--- config.mk ---
export PLATFORM = ihp-sg13g2
export DESIGN_NAME = pc_sequencer_flat
export DESIGN_NICKNAME = d
export VERILOG_FILES = /design/src/rtl/pc_sequencer_if.sv /design/src/rtl/pc_sequencer.sv /design/src/flat_wrapper.sv
export SDC_FILE = /design/constraint.sdc
export NUM_CORES = 1
export LEC_CHECK = 0
export BUFFER_PORTS_ARGS = -buffer_cell sg13g2_buf_2
export CORE_ASPECT_RATIO = 1.2
export CORE_UTILIZATION = 50
export DETAILED_ROUTE_END_ITERATION = 16
export HOLD_SLACK_MARGIN = 0.02
export PLACE_DENSITY_LB_ADDON = 0.3
export SYNTH_ARGS = -nofsm -noshare
export SYNTH_HDL_FRONTEND = slang
export SYNTH_SLANG_ARGS = --single-unit
export TNS_END_PERCENT = 1
--- constraint.sdc ---
create_clock -name clk -period 2.6 [get_ports clk]
set_input_delay 0.65 -clock clk [delete_from_list [all_inputs] [get_ports clk]]
set_output_delay 0.65 -clock clk [all_outputs]
set_load 0.01 [all_outputs]
--- src/rtl/pc_sequencer_if.sv ---
// ---------------------------------------------------------------------------
// pc_sequencer_if
//   Instruction-memory request channel between the fetch sequencer and the
//   instruction memory.
//
//   Handshake: imemReq is held high with imemAddr stable until the cycle in
//   which imemAck is seen high. That cycle completes the request. imemAck
//   sampled while imemReq is low has no effect.
//
//   Signals:
//     imemReq   request from the sequencer
//     imemAddr  request address (32 bits)
//     imemAck   memory accepted/returned the request this cycle
//   Modports:
//     master  sequencer side (drives req/addr, samples ack)
//     slave   memory side (samples req/addr, drives ack)
// ---------------------------------------------------------------------------
interface pc_sequencer_if;
   logic        imemReq;
   logic [31:0] imemAddr;
   logic        imemAck;

   modport master (output imemReq, output imemAddr, input imemAck);
   modport slave  (input imemReq, input imemAddr, output imemAck);
endinterface

--- src/rtl/pc_sequencer.sv ---
// ---------------------------------------------------------------------------
// pc_sequencer
//   Fetch controller in front of the program_counter register. Each cycle it
//   picks the PC's next value (hold, +4, branch target, trap vector or reset
//   vector), runs the instruction-memory req/ack handshake and squashes
//   fetches that complete while a redirect is active.
//
//   Build option: define PC_ALIGN_CHECK_EN to turn taken branches with a
//   misaligned target into traps and to report them on misalign. Without it,
//   the low two target bits are dropped and misalign is constant 0.
//
//   Parameters:
//     RESET_VECTOR    PC value loaded after reset release
//     TRAP_VECTOR     redirect address for traps
//   Ports:
//     clk             system clock, rising edge
//     rst             asynchronous active-low reset
//     currentAddress  present program_counter value
//     nextAddress     value the program_counter loads on the next edge
//     imem            instruction-memory channel (master side)
//     stall           downstream cannot accept a new fetch
//     branchTaken     taken-branch pulse, branchTarget valid with it
//     branchTarget    branch target address
//     trap            trap pulse
//     fetchValid      registered pulse: fetch at fetchAddress completed on path
//     fetchAddress    address of the completed fetch
//     misalign        registered pulse: misaligned branch converted to a trap
//     dbg_state       current FSM state (0 BOOT, 1 REQ, 2 STALL)
// ---------------------------------------------------------------------------
module pc_sequencer #(
   parameter logic [31:0] RESET_VECTOR = 32'h0000_0000,
   parameter logic [31:0] TRAP_VECTOR  = 32'h0000_0080
) (
   input  logic                  clk,
   input  logic                  rst,
   input  logic [31:0]           currentAddress,
   output logic [31:0]           nextAddress,
   pc_sequencer_if.master        imem,
   input  logic                  stall,
   input  logic                  branchTaken,
   input  logic [31:0]           branchTarget,
   input  logic                  trap,
   output logic                  fetchValid,
   output logic [31:0]           fetchAddress,
   output logic                  misalign,
   output logic [1:0]            dbg_state
);

   typedef enum logic [1:0] {
      BOOT  = 2'd0,
      REQ   = 2'd1,
      STALL = 2'd2
   } state_t;

   state_t      state, state_next;

   // Redirect that arrived while a request was still waiting for its ack.
   // pend_trap marks that the held target is the trap vector, which a later
   // branch must not overwrite.
   logic        pend_valid, pend_valid_next;
   logic        pend_trap, pend_trap_next;
   logic [31:0] pend_target, pend_target_next;

   logic        bad_branch;
   logic [31:0] br_target;
   logic        trap_eff, branch_eff, redirect;
   logic [31:0] rt;
   logic        req;
   logic        fetch_done;

`ifdef PC_ALIGN_CHECK_EN
   assign bad_branch = branchTaken && (branchTarget[1:0] != 2'b00);
   assign br_target  = branchTarget;
`else
   assign bad_branch = 1'b0;
   assign br_target  = branchTarget & 32'hFFFF_FFFC;
`endif

   // A misaligned branch behaves exactly like a trap, including priority.
   assign trap_eff   = trap | bad_branch;
   assign branch_eff = branchTaken & ~bad_branch;
   assign redirect   = trap_eff | branch_eff | pend_valid;

   always_comb begin
      rt = pend_target;
      if (trap_eff) begin
         rt = TRAP_VECTOR;
      end else if (branch_eff) begin
         rt = br_target;
      end
   end

   always_comb begin
      state_next       = state;
      nextAddress      = currentAddress;
      req              = 1'b0;
      fetch_done       = 1'b0;
      pend_valid_next  = pend_valid;
      pend_trap_next   = pend_trap;
      pend_target_next = pend_target;
      case (state)
         BOOT: begin
            nextAddress = RESET_VECTOR;
            state_next  = REQ;
         end
         REQ: begin
            req = 1'b1;
            if (imem.imemAck) begin
               if (redirect) begin
                  // Fetch completed on the wrong path: drop it and redirect.
                  nextAddress      = rt;
                  pend_valid_next  = 1'b0;
                  pend_trap_next   = 1'b0;
                  pend_target_next = '0;
               end else begin
                  nextAddress = currentAddress + 32'd4;
                  fetch_done  = 1'b1;
               end
               state_next = stall ? STALL : REQ;
            end else begin
               // PC must hold while the request is outstanding, so redirects
               // are parked until the ack arrives.
               if (trap_eff) begin
                  pend_valid_next  = 1'b1;
                  pend_trap_next   = 1'b1;
                  pend_target_next = TRAP_VECTOR;
               end else if (branch_eff && !pend_trap) begin
                  pend_valid_next  = 1'b1;
                  pend_target_next = br_target;
               end
            end
         end
         STALL: begin
            if (redirect) begin
               nextAddress      = rt;
               pend_valid_next  = 1'b0;
               pend_trap_next   = 1'b0;
               pend_target_next = '0;
            end
            if (!stall) begin
               state_next = REQ;
            end
         end
         default: begin
            nextAddress = RESET_VECTOR;
            state_next  = BOOT;
         end
      endcase
   end

   always_ff @(posedge clk or negedge rst) begin
      if (!rst) begin
         state        <= BOOT;
         pend_valid   <= 1'b0;
         pend_trap    <= 1'b0;
         pend_target  <= '0;
         fetchValid   <= 1'b0;
         fetchAddress <= '0;
      end else begin
         state        <= state_next;
         pend_valid   <= pend_valid_next;
         pend_trap    <= pend_trap_next;
         pend_target  <= pend_target_next;
         fetchValid   <= fetch_done;
         if (fetch_done) begin
            fetchAddress <= currentAddress;
         end
      end
   end

`ifdef PC_ALIGN_CHECK_EN
   always_ff @(posedge clk or negedge rst) begin
      if (!rst) begin
         misalign <= 1'b0;
      end else begin
         misalign <= bad_branch && (state != BOOT);
      end
   end
`else
   assign misalign = 1'b0;
`endif

   assign imem.imemReq  = req;
   assign imem.imemAddr = currentAddress;
   assign dbg_state     = state;

endmodule

--- src/flat_wrapper.sv ---
// flat-port wrapper written by rule: the top's interface ports become plain ports
module pc_sequencer_flat 
#(
   parameter logic [31:0] RESET_VECTOR = 32'h0000_0000,
   parameter logic [31:0] TRAP_VECTOR  = 32'h0000_0080
)
  (clk, rst, currentAddress, nextAddress, stall, branchTaken, branchTarget, trap, fetchValid, fetchAddress, misalign, dbg_state, imem_imemReq, imem_imemAddr, imem_imemAck);
  pc_sequencer_if imem_i ();
  input  logic clk;
  input  logic rst;
  input  logic [31:0] currentAddress;
  output logic [31:0] nextAddress;
  input  logic stall;
  input  logic branchTaken;
  input  logic [31:0] branchTarget;
  input  logic trap;
  output logic fetchValid;
  output logic [31:0] fetchAddress;
  output logic misalign;
  output logic [1:0] dbg_state;
  output wire logic [$bits(imem_i.imemReq)-1:0] imem_imemReq;
  output wire logic [$bits(imem_i.imemAddr)-1:0] imem_imemAddr;
  input wire logic [$bits(imem_i.imemAck)-1:0] imem_imemAck;
  assign imem_imemReq = imem_i.imemReq;
  assign imem_imemAddr = imem_i.imemAddr;
  assign imem_i.imemAck = imem_imemAck;
  pc_sequencer #(.RESET_VECTOR(RESET_VECTOR), .TRAP_VECTOR(TRAP_VECTOR)) u_core (.clk(clk), .rst(rst), .currentAddress(currentAddress), .nextAddress(nextAddress), .imem(imem_i), .stall(stall), .branchTaken(branchTaken), .branchTarget(branchTarget), .trap(trap), .fetchValid(fetchValid), .fetchAddress(fetchAddress), .misalign(misalign), .dbg_state(dbg_state));
endmodule
Word-level counts from Yosys, hierarchy flattened

Cells that the tools add are included.

Add/sub/neg operators: 1
Equal/unequal tests: 6
Multiplexer cells: 28
Bitwise gates (word level): 2
Reductions and logical operators: 7

Operators by type and width:

| operator                                              | number |
|---|---|
| 2-to-1 mux 32 bit                                     | 9 |
| one-hot mux 32 bit (2 select lines)                   | 2 |
| adder 32 x 3 -> 32 bit, second input constant         | 1 |
| 2-to-1 mux 1 bit                                      | 11 |
| 2-to-1 mux 2 bit                                      | 3 |
| one-hot mux 2 bit (3 select lines)                    | 1 |
| AND reduction 2 bit                                   | 3 |
| inequality test 2 bit, second input constant          | 2 |
| inequality test 4 x 3 -> 1 bit, second input constant | 1 |
| one-hot mux 1 bit (2 select lines)                    | 2 |
| inequality test 3 bit, second input constant          | 1 |
| equality test 2 x 1 -> 1 bit, second input constant   | 1 |
| equality test 2 bit, second input constant            | 1 |
| logical NOT 2 bit                                     | 1 |
| OR 1 bit                                              | 2 |
| nonzero test 2 bit                                    | 1 |
| logical AND 1 bit                                     | 1 |
| logical NOT 1 bit                                     | 1 |

Flip-flop bits (word level): 69
Bits of input ports: 70
Output and inout port bits: 101
Logic and storage cells: 50

Longest topological paths before layout

Gate-level depths: netlist of run 1.

Word-level depth: 6
Depth in mapped cells: 9
Gate-level depth less buffers: 6

Least setup slack after synthesis of run 1

OpenSTA, ideal clock, no wires.

Path kind: in2out
From: in currentAddress[5]
To: out nextAddress[31]
Data arrival time: 1.556 ns
Required time: 1.950 ns
Setup slack: 0.394 ns
Cell stages on the path: 8
Path buffers: 3
Cells stage by stage: buf_8 nand4_1 buf_4 nor3_2 buf_8 nand3_1 xor2_1 o21ai_1

Cells in the longest elaborated chain, start to end: 4

Ends and longest elaborated chain:

| element                             | RTL line            | source |
|---|---|---|
| start, declared                     | flat_wrapper.sv:11  | `input logic [31:0] currentAddress;` |
| adder 32 x 3 -> 32 bit              | pc_sequencer.sv:116 | `nextAddress = currentAddress + 32'd4;` |
| 2-to-1 mux 32 bit                   | pc_sequencer.sv:109 | `if (redirect) begin` |
| 2-to-1 mux 32 bit                   | pc_sequencer.sv:108 | `if (imem.imemAck) begin` |
| one-hot mux 32 bit (2 select lines) | pc_sequencer.sv:101 | `case (state)` |
| end, declared                       | flat_wrapper.sv:12  | `output logic [31:0] nextAddress;` |

Every way passes these cells.

Worst setup path after layout of run 1

From: in currentAddress[16]
To: out nextAddress[29]

Same word-level chain as after synthesis.

==> run metrics, run 1 <==
run status finished with violations; failing checks fanout limit; Routed Antenna Nets 0; Power Dens Cells approximately 380 nW/um^2; pre-CTS WS 4.346 ps; dpl hpwl 17160 um; sequential share of the synthesized area 0.4130; post-DR wirelength/cell 29.00 um; GRT Overall Usage 0.1078; num rows 36; Post-Synthesis Cells about 540; Num CTS Buffers 17; # Taps 0; DRT Wirelength 21140 um; reg2reg start u_core.dbg_state[1]; WL Metal4 between 1000 and 1500 um; vias between 4000 and 5000; Hold Path Sink u_core.pend_target[1]; ratio of cells with drive above 1 in the final layout 0.2730; CP Max Fanout 7; placed inst area 9408 sq um; Root Driver buf_4; initial antenna violation count 0; max-fanout violation count 1; post-DR vias/cell 6.353; worst slew pin tran 427.7 ps; H-tree levels 4; P_leak 425.3 nW; DIE WIDTH 151.8 um; max-slew violation count 0; routability-driven placement congestion ratio 0.5492; Ys Warns 1; fin crit share 0.9742; Hold-fix buffers, CTS 0; clk buf depth 2; Final nets 790; f_max 394.8 MHz; number of port buffers 167; cell with the most instances after synthesis dfrbpq_1; # IOs 171; Main synth FF type dfrbpq_1; max-cap violation count 0; clk_skew 8.465 ps; Setup-failing EPs final 0; Post-synth top cells dfrbpq_1, inv_1, a22oi_1, mux2_1, buf_1; RSZ-0062 raised after global routing yes; Highest Signal Layer Metal4; Starting Density 0.5179; clock latency on the worst-skew pair 340 ps; CTS sink count 69; Mapped Area ~8000 sq um; CP peak stage delay about 290 ps; Yosys top cell by area dfrbpq_1; most used cell, CP buf_2; worst rel slew slack 0.8294; Final min period 2533 ps; first-pass GRT wire length ~32000 um; crit path DAT 1880 ps; setup ws final 66.98 ps; WL Metal2 10720 um; Tightest Hold Check Type flip-flop to flip-flop; number of global-route vias before repair 4695; die area roughly 27000 sq um; Layout area overhead 20.70%; final design area excluding fillers between 9000 and 10000 sq um; Die Ht 175.2 um; WP data required 1950 ps; drt pass-1 iters 4; endpoints failing hold 0; DRT iter0 DRCs about 410; Avg Cell Area, Syn 15.13 sq um; # DRC 0; slowest stage cell, crit path nand4_1; share of the synthesized area in the top cell type 0.4130; Critical Path Sink Type output port; r2r setup slk 950 ps; total chip power 0.003711 W; FF-to-FF path depth 8; HP Start u_core.pend_target[1]; Core Region 15810 sq um; largest net degree at the start of global routing 17; R2R Path End u_core.pend_target[18]; Synth cell types 35; synthesis-stage register bit count 69; CTS clock-pin slew for the worst setup and hold paths approximately 30 ps; top cells by area, synth dfrbpq_1, mux2_1, a22oi_1, o21ai_1, buf_1; critical-path cell list buf_2 > nand4_1 > nor4_2 > buf_2 > nand3_1 > o21ai_1 > nand3_1 > buf_2; antenna diode count 0; routed length on Metal3 9313 um; CP startpoint kind primary input; TritonCTS clock tree done; Mapped Nets ~600; gr ovfl total 0; Hold Crit Depth 1; critical path class primary input to output port; Peak VDD IR 7.159 mV
## flip-flops by register name (all words and copies together) (netlist names)
register / cells
u_core.fetchAddress: 32
u_core.dbg_state: 2
u_core.pend_target: 32
u_core.fetchValid: 1
u_core.pend_valid: 1
u_core.pend_trap: 1
## cell families (layout without fill, tap and decap cells)
family | after synthesis | count (layout) | synth area share
xor gates and xnor gates | 4 | 4 | 0.007094
other | 1 | 1 | 0.0008867
and+or+nand+nor | 162 | 162 | 0.1780
DFF | 69 | 69 | 0.4130
AOI/OAI and AO/OA | 124 | 124 | 0.1534
buffers and inverters | 131 | 319 | 0.1366
muxes | 50 | 50 | 0.1111
## final cells by class
type / count / area (sq um)
clock buffers: 17 / 391.9
clock inverters: 11 / 59.88
fillers: 870 / 5926
inverters: 52 / 284.9
multi-input cells: 340 / 3681
flip-flops and latches: 69 / 3380
tie cells: 1 / 7.258
repair buffers: 239 / 2076
## routing by layer
layer,track usage,vias to the layer above
Metal5,0,-
Metal4,0.003436,0
Metal3,0.1674,183
Metal2,0.2740,2178
Metal1,-,2270
## worst max-delay path, delay by kind of cell
family / cells / cell delay (ps)
AND/OR/NAND/NOR: 4 / 730
buffers and inverters: 3 / 360
AO/OA/AOI/OAI: 1 / 140
## cell usage in the layout (no fill, tap or decap), types with 2 or more instances in the layout
cell type	netlist	final
a21o_1	6	6
a21oi_1	22	22
a221oi_1	4	4
a22oi_1	49	49
and2_1	5	5
and3_1	2	2
buf_1	47	62
buf_2	18	175
buf_4	5	2
buf_8	7	17
dfrbpq_1	69	69
inv_1	51	62
mux2_1	49	49
nand2_1	46	46
nand2b_1	8	8
nand3_1	26	26
nand3b_1	4	4
nand4_1	18	18
nor2_1	20	20
nor2b_1	9	9
nor3_1	8	8
nor4_1	6	6
o21ai_1	43	43
or2_1	2	2
or3_1	4	4
xor2_1	3	3
## how the worst max path moves through the flow
stage | start | endpoint | slack (ps)
final | currentAddress[16] | nextAddress[29] | 70
after global routing | u_core.dbg_state[1] | nextAddress[20] | -6
after CTS | currentAddress[16] | nextAddress[29] | 30
after detailed placement | currentAddress[16] | nextAddress[29] | 4
after global placement | currentAddress[16] | nextAddress[31] | 50
after floorplan | currentAddress[5] | nextAddress[31] | 390
## per-stage QoR
stage | setup TNS [ps] | utilization | hold slack, ps | instances
floorplan | 0 | - | 254.9 | 541
global placement | 0 | 0.5952 | 264.4 | 700
detailed placement | 0 | 0.5952 | 269.0 | 700
CTS | 0 | 0.6237 | 278.3 | 728
global route | -5.900 | 0.6251 | 293.7 | 729
finish | 0 | 0.6251 | 275.1 | 729
## power by group
part	total [W]	switching [W]	internal, W
logic	0.000911	0.000471	0.000439
clock network	0.000794	0.000317	0.000477
registers	0.00201	0.000114	0.00189
## timing repair
action / in CTS / in global routing
gates resized for setup: 0 / 5
setup buffers: 0 / 1
pin swaps: 1 / 1
endpoints found under the hold margin: 0 / 0
endpoints found under the setup margin: 1 / 11
No activity file was read; power rests on OpenSTA's default activity.
==> run 2: changes to the inputs <==
Settings changed: ABC_AREA from default to 1.
==> run 2 against run 1 <==
  * The run ends with fanout limit, setup timing unresolved
  * First-iteration DRC count fell by 9.1%
  * Sequential share of layout area shrank 3.4 points
  * Sequential cell count unchanged
  * Global-route usage up 0.94 points
  * Fmax fell by 22%
  * Critical path type unchanged
  * Largest power group unchanged
  * Highest routed layer is now Metal5
==> run metrics, run 2 <==
Hold Crit Depth 1; Layout area overhead 31.11%; DRT Wirelength 23360 um; Final min period 3233 ps; DIE WIDTH 153.0 um; worst rel slew slack 0.8805; number of global-route vias before repair 5312; failing checks fanout limit, setup timing; Tightest Hold Check Type flip-flop to flip-flop; post-DR wirelength/cell 25.99 um; cell with the most instances after synthesis nand2_1; crit path DAT 2580 ps; Routed Antenna Nets 0; RSZ-0062 raised after global routing yes; Metal4 usage 0.009413; Yosys top cell by area dfrbpq_1; ratio of cells with drive above 1 in the final layout 0.2314; initial antenna violation count 0; most frequent cells in the layout buf_2, nand2_1, o21ai_1, inv_1, buf_1; clk_skew 5.194 ps; commonest non-fill, non-tap cell in the layout buf_2; multi-input logic area a little under 4000 sq um; worst hold slack ~280 ps; num rows 37; Power Dens Cells 375.2 nW/um^2; worst slew pin tran around 300 ps; Starting Density 0.5081; dpl hpwl about 19000 um; DRT iter0 DRCs 371; H-tree levels 4; max-fanout violation count 1; first-pass GRT wire length 35570 um; antenna diode count 0; Hold Path Sink u_core.pend_target[1]; Num CTS Buffers 17; clock latency on the worst-skew pair ~300 ps; Synth cell types 28; Avg Cell Area, Syn 12.42 sq um; gr ovfl total 0; run status finished with violations; CP Max Fanout 3; # DRC 0; Ys Warns 1; top cells by area, synth dfrbpq_1, o21ai_1, nand2_1, nand3_1, inv_1; FF-to-FF path depth 11; CTS clock-pin slew for the worst setup and hold paths 30 ps; GRT Overall Usage 0.1172; # Taps 0; share of the synthesized area in the top cell type 0.4045; Hold-fix buffers, CTS 0; P_leak 412.4 nW; max-cap violation count 0; Core Region 16450 sq um; Die Ht between 150 and 200 um; Fin Setup TNS -7663 ps; Post-CTS Setup Inserts 0; total chip power 0.004112 W; Mapped Nets between 700 and 800; clk buf depth 2; f_max 309.3 MHz; die area 27030 sq um; Root Driver buf_8; synthesis-stage register bit count 69; Final nets between 900 and 1000; Reg area 3380 sq um; post-layout util 0.6662; Post-synth top cells nand2_1, o21ai_1, inv_1; fill count 873; reg2reg start u_core.dbg_state[1]; CTS sink count 69; setup ws final -633.4 ps; routability-driven placement congestion ratio 0.5297; endpoints failing hold 0; drt pass-1 iters 4; Peak VDD IR 5.549 mV; post-DR vias/cell 6.013; sequential share of the synthesized area 0.4045; HP Start u_core.pend_target[1]; r2r setup slk 890 ps; Mapped Area 8357 sq um; # IOs 171; largest net degree at the start of global routing 17; TritonCTS clock tree done; number of port buffers ~170; Metal3 Usage GRT 0.1683; Critical Path Sink Type output port; WP data required between 1500 and 2000 ps; CP startpoint kind primary input; grt peak-use layer Metal2; Main synth FF type dfrbpq_1; critical path class primary input to output port; Setup-failing EPs final 18; R2R Path End u_core.pend_target[15]; vias 5406; fin crit share 1.244; grt Metal2 use 0.3108; Post-Synthesis Cells 673; max-slew violation count 0
-- run 2: changes by cell type after synthesis, moves of 6 or more --
cell,previous run,this run
a21oi_1,22,39
a22oi_1,49,17
buf_1,47,63
buf_2,18,1
inv_1,51,85
mux2_1,49,4
nand2_1,46,124
nand2b_1,8,1
nand3_1,26,59
nand4_1,18,6
nor2_1,20,47
nor3_2,1,7
o21ai_1,43,107
-- run 2: critical path: stages --
cell     delay [ps]
buf_16           50
nand2_2          50
nor3_2           90
nand4_1         170
nor3_2          170
nand4_1         190
nor3_2          150
nand3_1         150
nor3_2          100
nand3_1         140
nor3_2          130
nand3_1         170
inv_1            80
nand2_1          50
nand3_1          40
nand3_1          80
buf_2           100
-- run 2: layer usage --
layer / wire length [um] / part of all wire
Metal5: 7 / 0.00030
Metal4: 1732 / 0.074
Metal3: 9693 / 0.41
Metal2: 11930 / 0.51
-- run 2: cell type report --
cell class                 instances  area share
multi-input combinational        446      0.3597
sequential                        69      0.3085
timing repair buffer             266      0.2120
clock buffer                      17     0.06839
inverter                          89     0.04537
clock inverter                    11    0.005464
tie                                1   0.0006624
-- run 2: cell families (layout without fill, tap and decap cells) --
kind of cell           Yosys count  count (layout)  synth area share
AND/OR/NAND/NOR                273             273            0.2705
multiplexers                     4               4          0.008685
buffers and inverters          157             383            0.1253
AO/OA/AOI/OAI                  168             168            0.1884
other                            1               1         0.0008685
flip-flops                      69              69            0.4045
XOR/XNOR                         1               1          0.001737
-- run 2: through the flow --
stage,area [sq um],setup WS [ps],std cells
global route,10960,-851.5,899
CTS,10940,-580.4,899
floorplan,8357,-366.2,673
detailed placement,10040,-585.8,871
global placement,10040,-480.1,871
finish,10960,-633.4,899
-- run 2: where the power goes --
group / switching, W / internal (W) / total, W
clock: 0.000393 / 0.000932 / 0.00133
sequential: 0.0000896 / 0.00183 / 0.00192
combinational: 0.000509 / 0.000355 / 0.000864
-- run 2: how the worst max path moves through the flow --
stage / slack (ps) / startpoint / to / cells after the start
6_report: -630 / currentAddress[3] / nextAddress[28] / 17
2_1_floorplan: -370 / currentAddress[3] / nextAddress[31] / 15
3_3_place_gp: -480 / currentAddress[3] / nextAddress[28] / 17
4_1_cts: -580 / currentAddress[3] / nextAddress[28] / 17
3_5_place_dp: -590 / currentAddress[3] / nextAddress[28] / 17
5_1_grt: -850 / currentAddress[3] / nextAddress[28] / 17
-- run 2: repair_timing --
| action | CTS | global route |
|---|---|---|
| pin swaps | 1 | 0 |
| resized for setup | 6 | 5 |
| endpoints found under the setup margin | 18 | 21 |
| hold endpoints to repair | 0 | 0 |
==> run 3: changes to the inputs <==
Clock period 2.6 ns to 3.6 ns, I/O delays scaled along.
==> run 3 against run 2 <==
  * The run still ends with fanout limit, setup timing unresolved
  * Hold slack improved by 5.8 ps
  * Utilization fell by 1.1 points
  * Worst setup slack improved by 500 ps
  * First-iteration DRC count rose by 7.3%
  * Critical path type unchanged
  * Critical endpoint unchanged
  * Highest routed layer unchanged
==> run metrics, run 3 (same netlist as run 2, synthesis figures left out) <==
largest net degree at the start of global routing 17; run status finished with violations; post-DR wirelength/cell 26.28 um; max-cap violation count 0; Routed Antenna Nets 0; Starting Density 0.5081; DRT iter0 DRCs 398; initial antenna violation count 0; CTS sink count 69; crit path DAT 2830 ps; most frequent cells in the layout buf_2, nand2_1, o21ai_1, inv_1, buf_1; ratio of cells with drive above 1 in the final layout 0.2289; dpl hpwl approximately 19000 um; antenna diode count 0; DP Cell Count 850; # DRC 0; reg2reg start u_core.dbg_state[1]; worst slew pin tran 398.0 ps; # IOs 171; CTS clock-pin slew for the worst setup and hold paths 30 ps; Root Driver buf_8; max-fanout violation count 1; Worst Setup EP nextAddress[28]; P_leak ~420 nW; r2r setup slk between 1500 and 2000 ps; vias 5350; Peak VDD IR 6.556 mV; setup ws final -130.5 ps; # Taps 0; CP startpoint kind primary input; TritonCTS clock tree done; Layout area overhead 29.01%; number of port buffers between 150 and 200; final cell count without fillers 878; Critical Path Sink Type output port; DRT Wirelength 23070 um; DIE WIDTH around 150 um; Power Dens Cells between 200 and 300 nW/um^2; Num CTS Buffers 17; fill count 862; drt pass-1 iters 5; Tightest Hold Check Type flip-flop to flip-flop; commonest non-fill, non-tap cell in the layout buf_2; f_max around 270 MHz; number of global-route vias before repair 5206; clk buf depth 2; Die Ht 176.6 um; clk_skew between 10 and 15 ps; H-tree levels 4; max-slew violation count 0; post-DR vias/cell just over 6; WP data required 2700 ps; FF-to-FF path depth 13; RSZ-0062 raised after global routing yes; num rows 37; failing checks fanout limit, setup timing; endpoints failing hold 0; Final min period roughly 3700 ps; post-layout util 0.6555; critical path class primary input to output port; first-pass GRT wire length 35030 um; gr ovfl total 0; Post-CTS Setup Inserts 0; Final nets approximately 940; Setup-failing EPs final 8; GRT Overall Usage 0.1153; crit path launch currentAddress[3]; CP Max Fanout 3; R2R Path End u_core.pend_target[19]; die area 27030 sq um; fin crit share 1.036; Core Region 16450 sq um; worst rel slew slack 0.8413; clock latency on the worst-skew pair between 300 and 400 ps; routability-driven placement congestion ratio 0.5481
-- run 3: stage by stage --
stage	total power [W]	TNS, ps	cell area [sq um]	hold WS (ps)	setup WS (ps)
after floorplan	0.001693	0	8357	257.2	133.8
after global placement	0.001984	-11.22	9887	269.0	-11.22
after detailed placement	0.002005	-126.8	9887	270.3	-62.99
after CTS	0.002980	-110.8	10780	279.4	-62.25
after global routing	0.003090	-2747	10780	288.0	-331.1
final	0.002968	-456.5	10780	284.2	-130.5
-- run 3: area by class of cell --
type | count | area [sq um] | area share
multi-input combinational | 446 | 3926 | 0.3642
inverter | 89 | 495.3 | 0.04594
timing repair buffer | 245 | 2163 | 0.2006
clock inverter | 11 | 59.88 | 0.005554
clock buffer | 17 | 749.3 | 0.06950
sequential | 69 | 3380 | 0.3135
tie | 1 | 7.258 | 0.0006732
-- run 3: timing repair --
item                       CTS  global route
hold buffers                 0             0
gates cloned                 0             0
setup endpoints to repair    6            15
gates resized for setup      5             2
pin swaps                    1             0
-- run 3: critical path, stage by stage --
cell and delay (ps):
buf_16 50, nand2_2 60, nor3_2 90, nand4_1 160, nor3_2 180, nand4_1 180
nor3_2 150, nand3_1 150, nor3_2 100, nand3_1 140, nor3_2 140, nand3_1 160
inv_1 80, nand2_1 60, nand3_1 40, nand3_1 70, buf_2 100
-- run 3: how the worst min path moves through the flow --
stage | startpoint | to | slack (ps) | depth (start not counted)
floorplan | u_core.pend_target[0] | u_core.pend_target[0] | 260 | 1
global placement | u_core.pend_target[1] | u_core.pend_target[1] | 270 | 1
detailed placement | u_core.pend_target[0] | u_core.pend_target[0] | 270 | 1
CTS | u_core.pend_target[0] | u_core.pend_target[0] | 280 | 1
global route | u_core.pend_target[0] | u_core.pend_target[0] | 290 | 1
finish | u_core.pend_target[1] | u_core.pend_target[1] | 280 | 1
-- run 3: power by group --
group | internal (W) | total (W) | switching, W
Sequential | 0.00132 | 0.00139 | 0.0000661
Combinational | 0.000253 | 0.000616 | 0.000363
Clock | 0.000674 | 0.000961 | 0.000287
-- run 3: layer usage --
layer | vias up | wire length (um) | track usage
Metal5 | - | 12 | 0
Metal4 | 2 | 1640 | 0.006675
Metal3 | 253 | 9909 | 0.1698
Metal2 | 2460 | 11510 | 0.3024
Metal1 | 2635 | - | -
